[src/rtl/ins_unswap.sv]
// Result-bundle lane un-permutation with an in-order swap-tag FIFO and a registered writeback stage.
// Optional UNSWAP_ERR_EN: compiles in the sticky unexpected-result detector.
module ins_unswap #(
  parameter int DATA_W = 8,
  parameter int DES    = 4,
  parameter int DEPTH  = 4
) (
  input  logic                     clk,
  input  logic                     rst,
  input  logic                     issue_vld,
  input  logic [3:0]               issue_swap,
  output logic                     issue_rdy,
  input  logic                     res_vld,
  output logic                     res_rdy,
  input  logic [3:0]               res_lane_vld,
  input  logic [4*DES-1:0]         res_des,
  input  logic [4*DATA_W-1:0]      res_data,
  output logic                     wb_vld,
  input  logic                     wb_rdy,
  output logic [3:0]               wb_lane_vld,
  output logic [4*DES-1:0]         wb_des,
  output logic [4*DATA_W-1:0]      wb_data,
  output logic [$clog2(DEPTH):0]   pending,
  output logic                     unexp_res
);

  localparam int AW = $clog2(DEPTH);
  localparam int CW = AW + 1;
  localparam logic [CW-1:0] FULL_CNT = CW'(DEPTH);

  logic [3:0]          tag_mem [DEPTH];
  logic [AW-1:0]       wr_ptr;
  logic [AW-1:0]       rd_ptr;
  logic [CW-1:0]       count;
  logic                push;
  logic                pop;
  logic [3:0]          cur_tag;
  logic [1:0]          src [4];
  logic [3:0]          nxt_lane_vld;
  logic [4*DES-1:0]    nxt_des;
  logic [4*DATA_W-1:0] nxt_data;

  assign issue_rdy = !rst && (count != FULL_CNT);
  assign res_rdy   = (count != '0) && (!wb_vld || wb_rdy);
  assign push      = issue_vld && issue_rdy;
  assign pop       = res_vld && res_rdy;
  assign pending   = count;
  assign cur_tag   = tag_mem[rd_ptr];

  always_ff @(posedge clk) begin
    if (push) tag_mem[wr_ptr] <= issue_swap;
  end

  always_ff @(posedge clk) begin
    if (rst) begin
      wr_ptr <= '0;
      rd_ptr <= '0;
      count  <= '0;
    end else begin
      if (push) wr_ptr <= wr_ptr + 1'b1;
      if (pop)  rd_ptr <= rd_ptr + 1'b1;
      case ({push, pop})
        2'b10:   count <= count + 1'b1;
        2'b01:   count <= count - 1'b1;
        default: count <= count;
      endcase
    end
  end

  // Every recognised pattern is a single transposition, so the issue-side
  // swap table doubles as its own inverse: src[j] names the input lane for output j.
  always_comb begin
    src[0] = 2'd0;
    src[1] = 2'd1;
    src[2] = 2'd2;
    src[3] = 2'd3;
    case (cur_tag)
      4'b1001: begin src[0] = 2'd3; src[3] = 2'd0; end
      4'b1100: begin src[0] = 2'd1; src[1] = 2'd0; end
      4'b1010: begin src[0] = 2'd2; src[2] = 2'd0; end
      default: ;
    endcase
  end

  always_comb begin
    nxt_lane_vld = '0;
    nxt_des      = '0;
    nxt_data     = '0;
    for (int unsigned j = 0; j < 4; j++) begin
      nxt_lane_vld[j]                = res_lane_vld[src[j]];
      nxt_des[j*DES +: DES]          = res_des[src[j]*DES +: DES];
      nxt_data[j*DATA_W +: DATA_W]   = res_data[src[j]*DATA_W +: DATA_W];
    end
  end

  always_ff @(posedge clk) begin
    if (rst) begin
      wb_vld      <= 1'b0;
      wb_lane_vld <= '0;
      wb_des      <= '0;
      wb_data     <= '0;
    end else if (pop) begin
      wb_vld      <= 1'b1;
      wb_lane_vld <= nxt_lane_vld;
      wb_des      <= nxt_des;
      wb_data     <= nxt_data;
    end else if (wb_rdy) begin
      wb_vld      <= 1'b0;
    end
  end

`ifdef UNSWAP_ERR_EN
  always_ff @(posedge clk) begin
    if (rst) begin
      unexp_res <= 1'b0;
    end else if (res_vld && (count == '0)) begin
      unexp_res <= 1'b1;
    end
  end
`else
  assign unexp_res = 1'b0;
`endif

endmodule

[config.mk]
export PLATFORM = ihp-sg13g2
export DESIGN_NAME = ins_unswap
export DESIGN_NICKNAME = d
export VERILOG_FILES = /design/src/rtl/ins_unswap.sv
export SDC_FILE = /design/constraint.sdc
export NUM_CORES = 1
export LEC_CHECK = 0
export ABC_AREA = 1
export CAP_MARGIN = 10
export CORE_AREA = 20 20 137 140
export CTS_CLUSTER_DIAMETER = 60
export DETAILED_ROUTE_END_ITERATION = 6
export DIE_AREA = 0 0 157 160
export DONT_BUFFER_PORTS = 1
export PLACE_DENSITY = 0.88
export SLEW_MARGIN = 20
export SYNTH_ARGS = -nofsm -noshare
export SYNTH_HDL_FRONTEND = slang
export SYNTH_SLANG_ARGS = --single-unit
[constraint.sdc]
create_clock -name clk -period 4 [get_ports clk]
set_clock_uncertainty 0.1 [all_clocks]
set_input_delay 0.6 -clock clk [delete_from_list [all_inputs] [get_ports clk]]
set_output_delay 0.6 -clock clk [all_outputs]
set_load 0.05 [all_outputs]
[ihp-sg13g2_excerpts/config.mk]
# From ihp-sg13g2/config.mk (excerpt)
# A value set with ?= is a default, which the design's own settings replace.
export DONT_USE_CELLS += \
sg13g2_lgcp_1 \
sg13g2_sighold \
sg13g2_slgcp_1 \
sg13g2_dfrbp_2
export IO_PLACER_V ?= Metal2
export IO_PLACER_H ?= Metal3
export CORE_MARGIN ?= 17.5
export PLACE_DENSITY ?= 0.65
export MIN_ROUTING_LAYER    ?= Metal2
export MAX_ROUTING_LAYER    ?= Metal5
[ihp-sg13g2_excerpts/tech.lef]
# From ihp-sg13g2/lef/sg13g2_tech.lef (excerpt)
LAYER Metal2
  TYPE ROUTING ;
  DIRECTION VERTICAL ;
  PITCH 0.48 ;
  WIDTH 0.20 ;
END Metal2
LAYER Metal3
  TYPE ROUTING ;
  DIRECTION HORIZONTAL ;
  PITCH 0.42 ;
  WIDTH 0.20 ;
END Metal3
LAYER Metal4
  TYPE ROUTING ;
  DIRECTION VERTICAL ;
  PITCH 0.48 ;
  WIDTH 0.20 ;
END Metal4
LAYER Metal5
  TYPE ROUTING ;
  DIRECTION HORIZONTAL ;
  PITCH 0.42 ;
  WIDTH 0.20 ;
END Metal5
# From ihp-sg13g2/lef/sg13g2_stdcell.lef (excerpt)
SITE CoreSite
  CLASS CORE ;
  SIZE 0.48 BY 3.78 ;
END CoreSite
[ihp-sg13g2_excerpts/setRC.tcl]
# From ihp-sg13g2/setRC.tcl (excerpt)
# kohm/um and pF/um, for estimates until the routed wires are extracted.
set_layer_rc -layer Metal2 -resistance 2.53519E-03 -capacitance 1.69121E-04
set_layer_rc -layer Metal3 -resistance 1.54329E-03 -capacitance 1.82832E-04
set_layer_rc -layer Metal4 -resistance 6.31424E-04 -capacitance 1.66454E-04
set_layer_rc -layer Metal5 -resistance 6.84051E-04 -capacitance 8.57431E-05
set_wire_rc -signal -resistance 2.07259E-03 -capacitance 1.73072E-04
set_wire_rc -clock -resistance 2.48603E-03 -capacitance 1.44812E-04
[ihp-sg13g2_excerpts/cells.lib]
/* An excerpt, not the whole library; the values are those that the flow read. It holds, for a
   selection of cell families, the type with the most total area after synthesis (run 1). Some cells
   of the worst setup path after layout (run 1) are included. Delay tables are given for some arcs
   of that path. The other tables are samples, cut to their first index points. Other cells,
   attributes and tables are omitted. */
/* ihp-sg13g2/lib/sg13g2_stdcell_typ_1p20V_25C.lib */
library (sg13g2_stdcell_typ_1p20V_25C) {
  delay_model : table_lookup;
  capacitive_load_unit (1,pf);
  leakage_power_unit : "1pW";
  time_unit : "1ns";
  voltage_unit : "1V";
  input_threshold_pct_fall : 50;
  input_threshold_pct_rise : 50;
  nom_temperature : 25;
  nom_voltage : 1.2;
  output_threshold_pct_fall : 50;
  output_threshold_pct_rise : 50;
  slew_lower_threshold_pct_fall : 20;
  slew_lower_threshold_pct_rise : 20;
  slew_upper_threshold_pct_fall : 80;
  slew_upper_threshold_pct_rise : 80;
  operating_conditions (sg13g2_stdcell_typ_1p20V_25C) {
    process : 1;
    temperature : 25;
    voltage : 1.2;
  }
  lu_table_template (TIMING_DELAY_7x7ds1) {
    variable_1 : input_net_transition;
    variable_2 : total_output_net_capacitance;
  }
  power_lut_template (passive_POWER_7x1ds1) {
    variable_1 : input_transition_time;
  }
  cell (sg13g2_a21oi_1) {
    area : 9.072;
    cell_leakage_power : 114.477;
    pin (Y) {
      direction : "output";
      function : "!((A1*A2)+B1)";
    }
    pin (A1) {
      direction : "input";
      capacitance : 0.00301392;
    }
    pin (A2) {
      direction : "input";
      capacitance : 0.00304949;
    }
    pin (B1) {
      direction : "input";
      capacitance : 0.00287829;
    }
  }
  cell (sg13g2_dfrbpq_1) {
    area : 48.9888;
    cell_leakage_power : 510.516;
    pin (Q) {
      direction : "output";
      function : "IQ";
      timing () {
        related_pin : "CLK";
        timing_sense : non_unate;
        timing_type : rising_edge;
        cell_rise (TIMING_DELAY_7x7ds1) {
          index_1 ("0.0186, 0.0966, 0.174, 0.3294, 0.6408, 1.263, 2.5074");
          index_2 ("0.001, 0.0234, 0.039, 0.0648, 0.108, 0.18, 0.3");
          values ( \
            "0.156312, 0.221556, 0.264872, 0.336742, 0.456284, 0.655461, 0.98727", \
            "0.193883, 0.259702, 0.303134, 0.374646, 0.494267, 0.693571, 1.02603", \
            "0.219552, 0.28525, 0.328671, 0.400172, 0.519756, 0.718981, 1.05283", \
            "0.258003, 0.323679, 0.367198, 0.438686, 0.558207, 0.75734, 1.0894", \
            "0.313349, 0.378983, 0.422406, 0.494019, 0.613563, 0.812697, 1.14462", \
            "0.389671, 0.455303, 0.498808, 0.570266, 0.689911, 0.889149, 1.22102", \
            "0.492522, 0.55849, 0.601935, 0.673454, 0.793027, 0.992345, 1.32417" \
          );
        }
      }
    }
    pin (CLK) {
      direction : "input";
      capacitance : 0.00276968;
      internal_power () {
        rise_power (passive_POWER_7x1ds1) {
          index_1 ("0.0186, 0.0966");
          values ( \
            "0.0110468, 0.0106605" \
          );
        }
      }
    }
    pin (D) {
      direction : "input";
      capacitance : 0.00141962;
    }
    pin (RESET_B) {
      direction : "input";
      capacitance : 0.00508666;
    }
    ff (IQ,IQN) {
      clear : "RESET_B'";
      clocked_on : "CLK";
      next_state : "D";
    }
  }
  cell (sg13g2_nand2_1) {
    area : 7.2576;
    cell_leakage_power : 81.2456;
    pin (Y) {
      direction : "output";
      function : "!(A*B)";
    }
    pin (A) {
      direction : "input";
      capacitance : 0.00288593;
    }
    pin (B) {
      direction : "input";
      capacitance : 0.00297812;
    }
  }
  cell (sg13g2_nor2_2) {
    area : 10.8864;
    pin (Y) {
      direction : "output";
      function : "!(A+B)";
      timing () {
        related_pin : "A";
        timing_sense : negative_unate;
        timing_type : combinational;
        cell_fall (TIMING_DELAY_7x7ds1) {
          index_1 ("0.0186, 0.0966, 0.174, 0.3294, 0.6408, 1.263, 2.5074");
          index_2 ("0.001, 0.0234, 0.039, 0.0648, 0.108, 0.18, 0.3");
          values ( \
            "0.0236448, 0.0508169, 0.0683908, 0.097183, 0.145152, 0.224997, 0.357875", \
            "0.0488899, 0.091966, 0.11369, 0.145627, 0.195128, 0.275196, 0.407952", \
            "0.0630889, 0.119788, 0.147083, 0.184969, 0.24015, 0.323685, 0.457255", \
            "0.0821447, 0.160538, 0.196736, 0.246165, 0.313683, 0.409898, 0.552432", \
            "0.107761, 0.21851, 0.269656, 0.336558, 0.427792, 0.549322, 0.718819", \
            "0.140389, 0.295625, 0.369342, 0.466302, 0.592059, 0.759088, 0.979223", \
            "0.180284, 0.392225, 0.497334, 0.637543, 0.821696, 1.05597, 1.36156" \
          );
        }
      }
    }
    pin (A) {
      direction : "input";
      capacitance : 0.00580332;
    }
    pin (B) {
      direction : "input";
      capacitance : 0.00560432;
    }
  }
  cell (sg13g2_o21ai_1) {
    area : 9.072;
    cell_leakage_power : 126.64;
    pin (Y) {
      direction : "output";
      function : "!((A1+A2)*B1)";
    }
    pin (A1) {
      direction : "input";
      capacitance : 0.00337155;
    }
    pin (A2) {
      direction : "input";
      capacitance : 0.0033406;
    }
    pin (B1) {
      direction : "input";
      capacitance : 0.00320963;
    }
  }
}
The excerpt's cells in the synthesized netlist (run 1)

Instances and area:

| cell type        | count | area of all instances (µm²) |
|---|---|---|
| dfrbpq_1         | 78    | 3821.1 |
| nand2_1          | 129   | 936.2 |
| a21oi_1          | 101   | 916.3 |
| o21ai_1          | 68    | 616.9 |
| nor2_2           | 8     | 87.1 |
| other types (22) | 148   | 1620.2 |
| total            | 532   | 7997.8 |

Cell delays on the worst setup path of the routed design (run 1)

With extracted wires. A load is pins plus wire; the timer also models wire resistance, so a delay can differ from the table's value at that load.

Path kind: reg2reg
Clock arrival at the launching flip-flop: 0.3280 ns

Arcs:

| cell type | arc      | edges        | input wire delay (ns) | slew at the input (ns) | load (pF) | arc delay (ns) |
|---|---|---|---|---|---|---|
| dfrbpq_1  | CLK -> Q | rise -> rise | 0.0000                | 0.0332                 | 0.0730    | 0.3654 |
| nor2_2    | A -> Y   | rise -> fall | 0.0006                | 0.2987                 | 0.0204    | 0.1425 |
| a22oi_1   | B2 -> Y  | fall -> rise | 0.0002                | 0.0983                 | 0.0575    | 0.4143 |
| nand2_1   | A -> Y   | rise -> fall | 0.0001                | 0.4994                 | 0.0419    | 0.4094 |
| buf_1     | A -> X   | fall -> fall | 0.0008                | 0.3219                 | 0.0184    | 0.1792 |
| buf_1     | A -> X   | fall -> fall | 0.0002                | 0.0713                 | 0.0353    | 0.1572 |
| buf_1     | A -> X   | fall -> fall | 0.0006                | 0.1147                 | 0.0353    | 0.1734 |
| buf_1     | A -> X   | fall -> fall | 0.0008                | 0.1153                 | 0.0361    | 0.1754 |
| a21oi_1   | B1 -> Y  | fall -> rise | 0.0002                | 0.1175                 | 0.0048    | 0.1008 |
| a21oi_1   | A1 -> Y  | rise -> fall | 0.0000                | 0.0799                 | 0.0037    | 0.0750 |

Arrival time: 2.5243 ns
Required time: 4.1054 ns
Path slack: 1.5811 ns

==> metrics.txt, run 1 <==
status=finished, violations left; failing checks=max-fanout violations; Worst path max stage delay=0.41 ns; synth cell count leaders=129 x nand2_1, 101 x a21oi_1, 78 x dfrbpq_1; DPL Wire Length=14400 microns; register area share after synthesis=47.8%; # fillers=697; Synth cell types=27; clock sink total=78; most frequent cell after synthesis=nand2_1; main flop type after synthesis=dfrbpq_1; number of global-route vias before repair=3970; I/O Pins=120; clock power share=15.7%; VDD IR max=0.00455 V; Final nets=700; register bit count reported by yosys=78; initial antenna violation count=0; Synth top area share=47.8%; setup ws final=1.58 ns; dpl ws=1.49 ns; final cell count without fillers=639; row cnt=31; Seq pwr share=59.7%; RSZ-0062 raised after global routing=false; crit path buf inv count=4; HP Class=flip-flop to flip-flop; DRC=0; final hold vios=0; leading post-synthesis cells by cell area=dfrbpq_1 48%, nand2_1 12%, a21oi_1 11%; gr usage total=9.50%; P_leak=348 nW; DRT Wirelength=17500 microns; initial DRC count=291; setup TNS=0 ns; Synth area leader=dfrbpq_1; WP data required=4.11 ns; hold_sp=tag_mem[0][1]; die footprint=0.0251 sq mm; Critical Path AT=2.52 ns; first-pass GRT wire length=26800 microns; Worst-Margin Slew=0.499 ns; Mapped Area=0.00800 sq mm; Die W=157 microns; MaxCap Viol Count=0; final worst path period share=60.5%; n_diodes=0; Slew headroom=80.1%; CP startpoint=pending[0]; dpl cells=620; share of layout cells above drive strength 1=10.0%; combinational power share=24.6%; Yosys Warn Count=1; fmax=0.413 GHz; initial core utilization=58.5%; RePlAce Congestion=0.522; DR vias/cell=6.33; Core Box Area=0.0137 sq mm; Critical Path Slowest Stage Cell=a22oi_1; CTS tree=done; crit-path cells=nor2_2 > a22oi_1 > nand2_1 > buf_1 > buf_1 > buf_1 > buf_1 > a21oi_1 > a21oi_1; Pwr Density=363 mW/mm^2; # H-tree levels=4; Die Y=160 microns; Detail Route Antenna Nets=0; Routed WL per cell=27.5 microns; Max Buffers Root-to-Sink=2; CP dominant cell by count=buf_1; Crit. End Element=flip-flop; Startpoint Class=flip-flop; PostCTS Resize Cnt=0; min cycle time layout=2.42 ns; hold buffer count at cts=0; GRT overflow=0; largest fanout on the critical path=8; Finished Core Util=64.3%; largest net degree at the start of global routing=17; Post-CTS Setup Inserts=0; switching portion of total power=37.4%; first-pass detailed-route iteration total=4; total CTS buffers=17; number of port buffers=0; Mapped Cells=532; CP top delay family=buffers and inverters; P_sw=1.19 mW; Layout area overhead=9.82%; Cell Int Power=1.99 mW; Vias=4045; pins over their fanout limit=1; Slew Limit Fails=0; # Taps=0; Clock transition at path regs=0.03 ns; critical path type=flip-flop to flip-flop; final setup vio count=0; r2r startpoint=pending[0]; clock tree root driver cell=buf_4; clock latency at the later pin of the worst-skew pair=0.33 ns; Avg Inst Size Synth=15.0 sq um
area by class of cell:
cell class,instances,area (sq um),area share (%)
sequential,78,3820,43.5
multi-input combinational,396,3480,39.6
timing repair buffer,48,348,3.97
clock inverter,2,10.9,0.124
inverter,19,158,1.80
tie,79,573,6.53
clock buffer,17,392,4.46
kinds of logic (layout without fill, tap and decap cells):
logic type | Yosys count | count (layout) | synth area share, %
buffers and inverters | 56 | 86 | 8.53
AO/OA/AOI/OAI | 184 | 184 | 21.8
AND/OR/NAND/NOR | 211 | 211 | 21.5
other | 2 | 79 | 0.181
flip-flops | 78 | 78 | 47.8
XOR/XNOR | 1 | 1 | 0.181
tightest hold or removal path: stages, from the launching register on:
cell      delay [ns]
dfrbpq_1        0.18
nand2_1         0.04
o21ai_1         0.04
per-layer routing:
layer   vias up  routed length (microns)  global-route usage, %
Metal3      233                     7290                   14.1
Metal5        -                        3                      0
Metal2     1822                     8880                   24.1
Metal1     1988                        -                      -
Metal4        2                     1370                  0.842
cells in the final DEF, fill, tap and decap left out, drive strengths merged:
cell | synthesis | layout
nand2 | 145 | 145
inv | 19 | 21
xor2 | 1 | 1
dfrbpq | 78 | 78
nand3 | 34 | 34
a21oi | 115 | 115
nor3 | 3 | 3
nor2b | 7 | 7
and3 | 1 | 1
buf | 37 | 65
a22oi | 1 | 1
tielo | 1 | 1
o21ai | 68 | 68
tiehi | 1 | 78
nor2 | 21 | 21
sequential cells by signal, summed over array words and instances, names as in the netlist, named ones only:
| register | cells |
|---|---|
| wr_ptr | 2 |
| wb_des | 16 |
| wb_lane_vld | 4 |
| pending | 3 |
| tag_mem | 16 |
| wb_vld | 1 |
| rd_ptr | 2 |
| wb_data | 32 |
path summary, 6_finish.rpt:
kind	to	slack, ns	cells past startpoint
setup / recovery	wb_des[14]	1.58	9
hold / removal	tag_mem[0][1]	0.20	2
setup reg to reg	wb_des[14]	1.58	9
hold reg to reg	tag_mem[0][1]	0.20	2
power by group through the flow:
stage | sequential [mW] | clock (mW) | combinational, mW
global placement | 1.92 | 0 | 0.721
global route | 1.93 | 0.540 | 0.876
detailed placement | 1.92 | 0 | 0.762
floorplan | 1.85 | 0 | 0.699
finish | 1.90 | 0.500 | 0.783
CTS | 1.91 | 0.510 | 0.769
through the flow:
step / hold slack (ns) / cell area [sq um] / total power [mW]
floorplan: 0.168 / 8560 / 2.55
global placement: 0.179 / 8380 / 2.64
detailed placement: 0.187 / 8380 / 2.69
CTS: 0.197 / 8780 / 3.19
global route: 0.194 / 8780 / 3.35
finish: 0.197 / 8780 / 3.18
(Power assumes the default switching activity.)
==> run 2: changes to the inputs <==
==> constraint.sdc (replaced) <==
create_clock -name clk -period 2.3 [get_ports clk]
set_clock_uncertainty 0.1 [all_clocks]
set_input_delay 0.345 -clock clk [delete_from_list [all_inputs] [get_ports clk]]
set_output_delay 0.345 -clock clk [all_outputs]
set_load 0.05 [all_outputs]
==> run 2 against run 1 <==
The flow still finishes with violations (max-fanout violations). Core utilization up 1.4 points. Setup slack got worse by 1.2 ns. Non-clock buffer count increased by 13.
==> metrics.txt, run 2 (synthesis gave the netlist of run 1 again) <==
Die W=157 microns (unchanged); RSZ-0062 raised after global routing=false; DPL Wire Length=14500 microns (+0.43%); RePlAce Congestion=0.515 (-1.2%); WHS=0.0235 ns (-0.174 ns); switching portion of total power=37.6% (+0.18 points); max FFs per register=32 (unchanged); Final nets=713 (+1.9%); n_diodes=0 (unchanged); final hold vios=0 (unchanged); initial core utilization=58.5% (unchanged); total power=5.59 mW (+75%); Max Buffers Root-to-Sink=2 (unchanged); VDD IR max=0.0102 V (+120%); hold_sp=res_des[1]; Finished Core Util=65.6% (+1.4 points); DR vias/cell=6.28 (-0.76%); fmax=0.520 GHz (+26%); reg2reg path depth=14 (+5); pins over their fanout limit=1 (unchanged); final worst path period share=83.6% (+23 points); gr usage total=9.80% (+0.30 points); # fillers=674 (-3.3%); Routed WL per cell=27.7 microns (+0.92%); clock sink total=78 (unchanged); first-pass GRT wire length=27400 microns (+2.3%); Slew headroom=87.7% (+7.7 points); number of global-route vias before repair=3944 (-0.65%); Top reg by flops=wb_data; Clock transition at path regs=0.03 ns (about the same); dpl cells=623 (+0.48%); share of layout cells above drive strength 1=9.97% (-0.046 points); RR Endpoint=wb_des[0]; Seq pwr share=59.3% (-0.4 points); Layout area overhead=12.2%; initial DRC count=290 (-0.34%); Post-CTS Setup Inserts=0 (unchanged); largest net degree at the start of global routing=17 (unchanged); largest fanout on the critical path=8 (unchanged); clock power share=15.8% (about the same); commonest cells after routing, fill and taps aside=129 x nand2_1, 101 x a21oi_1, 78 x dfrbpq_1, 78 x tiehi, 68 x o21ai_1; PostCTS Resize Cnt=0 (unchanged); Detail Route Antenna Nets=0 (unchanged); clock latency at the later pin of the worst-skew pair=0.33 ns (about the same); Pwr Density=623 mW/mm^2 (+72%); largest registers=wb_data (32), tag_mem (16), wb_des (16); Startpoint Class=flip-flop; MaxCap Viol Count=0 (unchanged); hold buffer count at cts=1 (+1); Worst-Margin Slew=0.308 ns (-0.192 ns); clock tree root driver cell=buf_4; Vias=4096 (+1.3%); initial antenna violation count=0 (unchanged); WL Metal2=8910 microns (+0.41%); status=finished, violations left; min cycle time layout=1.92 ns (-0.496 ns); setup TNS=0 ns (unchanged); WP data required=2.41 ns (-1.70 ns); DRC=0 (unchanged); final setup vio count=0 (unchanged); first-pass detailed-route iteration total=4 (unchanged); DRT Wirelength=18100 microns (+3.0%); total CTS buffers=17 (unchanged); Core Box Area=0.0137 sq mm (unchanged); final cell count without fillers=652 (+2.0%); failing checks=max-fanout violations; commonest non-fill, non-tap cell in the layout=nand2_1; # Taps=0 (unchanged); row cnt=31 (unchanged); GRT overflow=0 (unchanged); Metal3 wire len=7740 microns (+6.2%); WHS Endpoint=wb_des[9]; Metal4 WL=1400 microns (+2.7%); critical path type=flip-flop to flip-flop; # H-tree levels=4 (unchanged); CTS tree=done; number of port buffers=0 (unchanged); Cell Int Power=3.49 mW (+75%); setup slack, reg-to-reg=0.38 ns (-1.20 ns); Crit. End Element=flip-flop; P_leak=341 nW (-2.1%); I/O Pins=120 (unchanged); P_sw=2.10 mW (+76%); Critical Path AT=2.04 ns (-0.48 ns); WHS Path Cells=2 (unchanged); combinational power share=24.9% (+0.3 points); HP Class=input port to flip-flop; die footprint=0.0251 sq mm (unchanged); Die Y=160 microns (unchanged); Slew Limit Fails=0 (unchanged)
[run 2: per-layer routing]
| metal | GRT usage [%] | part of all wire (%) |
|---|---|---|
| Metal2 | 24.7 | 49 |
| Metal3 | 14.7 | 43 |
| Metal4 | 0.878 | 7.8 |
| Metal5 | 0 | 0.011 |
[run 2: per-stage QoR]
step,area (sq um),setup WS (ns)
2_1_floorplan,8560,0.608
3_3_place_gp,8400,0.544
3_5_place_dp,8400,0.422
4_1_cts,8820,0.400
5_1_grt,8970,0.275
6_report,8970,0.377
[run 2: worst max-delay path by stage]
| stage | depth (start not counted) | to | startpoint | slack [ns] |
|---|---|---|---|---|
| detailed placement | 14 | wb_des[0] | flip-flop | 0.42 |
| global placement | 12 | wb_data[3] | flip-flop | 0.54 |
| CTS | 14 | wb_des[0] | flip-flop | 0.40 |
| floorplan | 8 | wb_data[0] | pending[0] | 0.61 |
| global route | 14 | wb_des[2] | flip-flop | 0.28 |
| finish | 14 | wb_des[0] | flip-flop | 0.38 |
[run 2: power groups by stage]
stage	Sequential (mW)	Clock, mW	Combinational (mW)
floorplan	3.21	0	1.22
global placement	3.34	0	1.27
detailed placement	3.35	0	1.34
CTS	3.33	0.899	1.35
global route	3.36	0.958	1.55
finish	3.31	0.880	1.39
[run 2: area by class of cell]
type                       count  area (sq um)  area share (%)
tie                           79           573            6.39
clock buffer                  17           392            4.37
timing repair buffer          61           535            5.97
multi-input combinational    396          3480            38.8
sequential                    78          3820            42.6
clock inverter                 2          10.9           0.121
inverter                      19           158            1.76
[run 2: critical path, cell delays in order, from the launching register on]
cell      delay [ns]
dfrbpq_1        0.32
buf_1           0.19
nand2_1         0.12
nand2_1         0.07
nor2b_2         0.04
nor2_2          0.08
nor2_2          0.05
nand2_2         0.08
buf_2           0.14
nand2_2         0.14
buf_1           0.19
a21oi_1         0.11
nand2_1         0.07
nand2_1         0.05
a21oi_1         0.05
==> run 3: changes to the inputs <==
--- a/config.mk
+++ b/config.mk
@@ -5,14 +5,14 @@
 export SDC_FILE = /design/constraint.sdc
 export NUM_CORES = 1
 export LEC_CHECK = 0
-export ABC_AREA = 1
+export ABC_AREA = 0
 export CAP_MARGIN = 10
-export CORE_AREA = 20 20 137 140
+export CORE_AREA = 20 20 139 142
 export CTS_CLUSTER_DIAMETER = 60
 export DETAILED_ROUTE_END_ITERATION = 6
-export DIE_AREA = 0 0 157 160
+export DIE_AREA = 0 0 159 162
 export DONT_BUFFER_PORTS = 1
-export PLACE_DENSITY = 0.88
+export PLACE_DENSITY = 0.86
 export SLEW_MARGIN = 20
 export SYNTH_ARGS = -nofsm -noshare
 export SYNTH_HDL_FRONTEND = slang
==> constraint.sdc (replaced) <==
create_clock -name clk -period 1.7 [get_ports clk]
set_clock_uncertainty 0.1 [all_clocks]
set_input_delay 0.255 -clock clk [delete_from_list [all_inputs] [get_ports clk]]
set_output_delay 0.255 -clock clk [all_outputs]
set_load 0.05 [all_outputs]
==> run 3 against run 2 <==
The run still ends with max-fanout violations unresolved. Final cell count is 15% lower. Global-route usage is 1.0 points lower. Sequential power is 37% higher. First-iteration DRC count is 47% lower. Via count is 16% lower.
==> metrics.txt, run 3 <==
initial DRC count=153 (-47%); largest net degree at the start of global routing=49 (+32); Startpoint Class=flip-flop; failing checks=max-fanout violations; largest registers=wb_data (32), tag_mem (16), wb_des (16); # H-tree levels=4 (unchanged); most frequent cell after synthesis=nor2_1; CP top delay family=compound AO/OA/AOI/OAI gates; setup slack, reg-to-reg=0.08 ns (-0.30 ns); setup TNS=0 ns (unchanged); n_diodes=0 (unchanged); final setup vio count=0 (unchanged); Detail Route Antenna Nets=0 (unchanged); status=finished, violations left; initial core utilization=55.2% (-3.3 points); I/O Pins=120 (unchanged); Seq pwr share=57.8% (-1.5 points); # fillers=691 (+2.5%); Vias=3440 (-16%); crit path buf inv count=1 (-2); setup ws final=0.0794 ns (-0.297 ns); switching portion of total power=35.6% (-2.0 points); Core Box Area=0.0139 sq mm (+1.6%); main flop type after synthesis=dfrbpq_1; Finished Core Util=63.1% (-2.5 points); leading post-synthesis cells by cell area=dfrbpq_1 50%, mux2_1 13%, nor2_1 8.3%; MaxCap Viol Count=0 (unchanged); Synth top area share=49.8% (+2.0 points); WP data required=1.82 ns (-0.59 ns); Yosys Warn Count=1 (unchanged); register bit count reported by yosys=78 (unchanged); RSZ-0062 raised after global routing=false; area of the multi-input gates=0.00333 sq mm (-4.4%); crit-path cells=mux4_1 > o21ai_1 > and2_1 > o21ai_1 > buf_1 > a221oi_1 > a21o_1; critical path type=flip-flop to flip-flop; commonest cells after routing, fill and taps aside=88 x nor2_1, 78 x tiehi, 77 x dfrbpq_1; row cnt=31 (unchanged); Synth cell types=35 (+30%); total CTS buffers=17 (unchanged); RR Endpoint=wb_data[1]; die footprint=0.0258 sq mm (+2.5%); max FFs per register=32 (unchanged); first-pass GRT wire length=25100 microns (-8.6%); CP Depth=7 (-7); Mapped Cells=429 (-19%); share of layout cells above drive strength 1=5.81% (-4.2 points); Clock transition at path regs=0.03 ns (about the same); first-pass detailed-route iteration total=4 (unchanged); pins over their fanout limit=1 (unchanged); combinational power share=26.9% (+2.0 points); largest fanout on the critical path=6 (-2); Reg area=0.00382 sq mm (about the same); CP endpoint=wb_data[1]; clock tree root driver cell=buf_4; Critical Path Slowest Stage Cell=mux4_1; final worst path period share=95.3% (+12 points); DRC=0 (unchanged); Synth area leader=dfrbpq_1; # Taps=0 (unchanged); register area share after synthesis=49.8% (+2.0 points); Top reg by flops=wb_data; Worst path max stage delay=0.29 ns (-0.03 ns); Crit. End Element=flip-flop; gr usage total=8.76% (-1.0 points); dpl ws=0.00249 ns (-0.420 ns); RePlAce Congestion=0.600 (+17%); VDD IR max=0.0110 V (+7.5%); commonest non-fill, non-tap cell in the layout=nor2_1; fmax=0.617 GHz (+19%); DR vias/cell=6.24 (-0.62%); Slew Limit Fails=0 (unchanged); clock latency at the later pin of the worst-skew pair=0.33 ns (about the same); Routed WL per cell=30.8 microns (+11%); clock sink total=78 (unchanged); clock power share=15.4% (-0.4 points); min cycle time layout=1.62 ns (-0.303 ns); CTS tree=done; CP dominant cell by count=o21ai_1; Cell Int Power=5.04 mW (+45%); initial antenna violation count=0 (unchanged); Mapped Area=0.00767 sq mm (-4.1%); Die W=159 microns (+1.3%); reg2reg path depth=7 (-7); synth cell count leaders=88 x nor2_1, 78 x dfrbpq_1, 55 x mux2_1; DPL Wire Length=13200 microns (-8.5%); GRT overflow=0 (unchanged); Die Y=162 microns (+1.3%); number of port buffers=0 (unchanged); Final nets=612 (-14%); P_leak=369 nW (+8.4%); Worst-Margin Slew=0.356 ns (+0.0488 ns); Slew headroom=85.8% (-1.9 points); number of global-route vias before repair=3340 (-15%); Critical Path AT=1.74 ns (-0.30 ns); HP Class=input port to flip-flop; total power=7.83 mW (+40%); DRT Wirelength=17000 microns (-6.0%); Max Buffers Root-to-Sink=2 (unchanged); Pwr Density=893 mW/mm^2 (+43%); P_sw=2.79 mW (+33%); Avg Inst Size Synth=17.9 sq um (+19%); final hold vios=0 (unchanged); Layout area overhead=14.3%
## run 3: changes by cell type after synthesis, sizes merged, moves of 31 or more
cell,delta
nor3,+38
o21ai,-39
a21oi,-108
nor2,+68
nand2,-140
mux2,+55
nand3,-31
## run 3: layout make-up
cell class,instances,share of cell area [%]
Tie cell,79,6.54
Sequential cell,78,43.6
Multi-Input combinational cell,296,37.9
Timing Repair Buffer,62,6.27
Clock inverter,2,0.124
Clock buffer,17,4.47
Inverter,17,1.06
## run 3: how the worst min path moves through the flow
stage / startpoint / to / slack (ns) / cells past startpoint
final: res_des[0] / wb_des[0] / 0.01 / 3
after floorplan: tag_mem[0][0] / tag_mem[0][0] / 0.20 / 1
after detailed placement: tag_mem[2][3] / tag_mem[2][3] / 0.21 / 1
after global placement: tag_mem[3][1] / tag_mem[3][1] / 0.21 / 1
after CTS: res_des[0] / wb_des[0] / 0.002 / 3
after global routing: res_data[3] / wb_data[3] / 0.0005 / 3
## run 3: tightest hold or removal path, delay by kind of cell
| family | cells | cell delay (ns) |
|---|---|---|
| buf+inv | 1 | 0.02 |
| compound gates | 2 | 0.13 |
## run 3: repair_timing
| action | in CTS | in global routing |
|---|---|---|
| endpoints found under the hold margin | 65 | 2 |
| cloned | 0 | 0 |
| setup endpoints to repair | 1 | 17 |
| setup buffers | 2 | 1 |
| gates resized for setup | 0 | 1 |
| hold buffers | 6 | 2 |
## run 3: through the flow
stage / hold slack, ns / std cells / area [sq um]
6_report: 0.0104 / 551 / 8770
5_1_grt: 0.000452 / 551 / 8770
4_1_cts: 0.00165 / 540 / 8670
3_5_place_dp: 0.212 / 513 / 8150
3_3_place_gp: 0.212 / 513 / 8150
2_1_floorplan: 0.199 / 506 / 8230
## run 3: power by group through the flow
stage | registers, mW | logic, mW | clock network, mW
detailed placement | 4.58 | 2.02 | 0
finish | 4.52 | 2.10 | 1.20
CTS | 4.56 | 2.07 | 1.21
global route | 4.60 | 2.32 | 1.28
floorplan | 4.46 | 1.69 | 0
global placement | 4.56 | 1.94 | 0
## run 3: kinds of logic after synthesis
logic type | Yosys count | synth area share, %
compound gates | 63 | 9.08
xor+xnor | 7 | 1.32
buf+inv | 53 | 6.67
flops | 78 | 49.8
mux | 59 | 15.0
other cells | 2 | 0.189
simple gates | 167 | 17.9
## run 3: per-layer routing
| metal | vias to the layer above | GRT usage [%] | routed length, microns |
|---|---|---|---|
| Metal4 | 4 | 0.0894 | 672 |
| Metal2 | 1614 | 22.9 | 8780 |
| Metal5 | - | 0 | 49 |
| Metal3 | 116 | 13.3 | 7470 |
| Metal1 | 1706 | - | - |
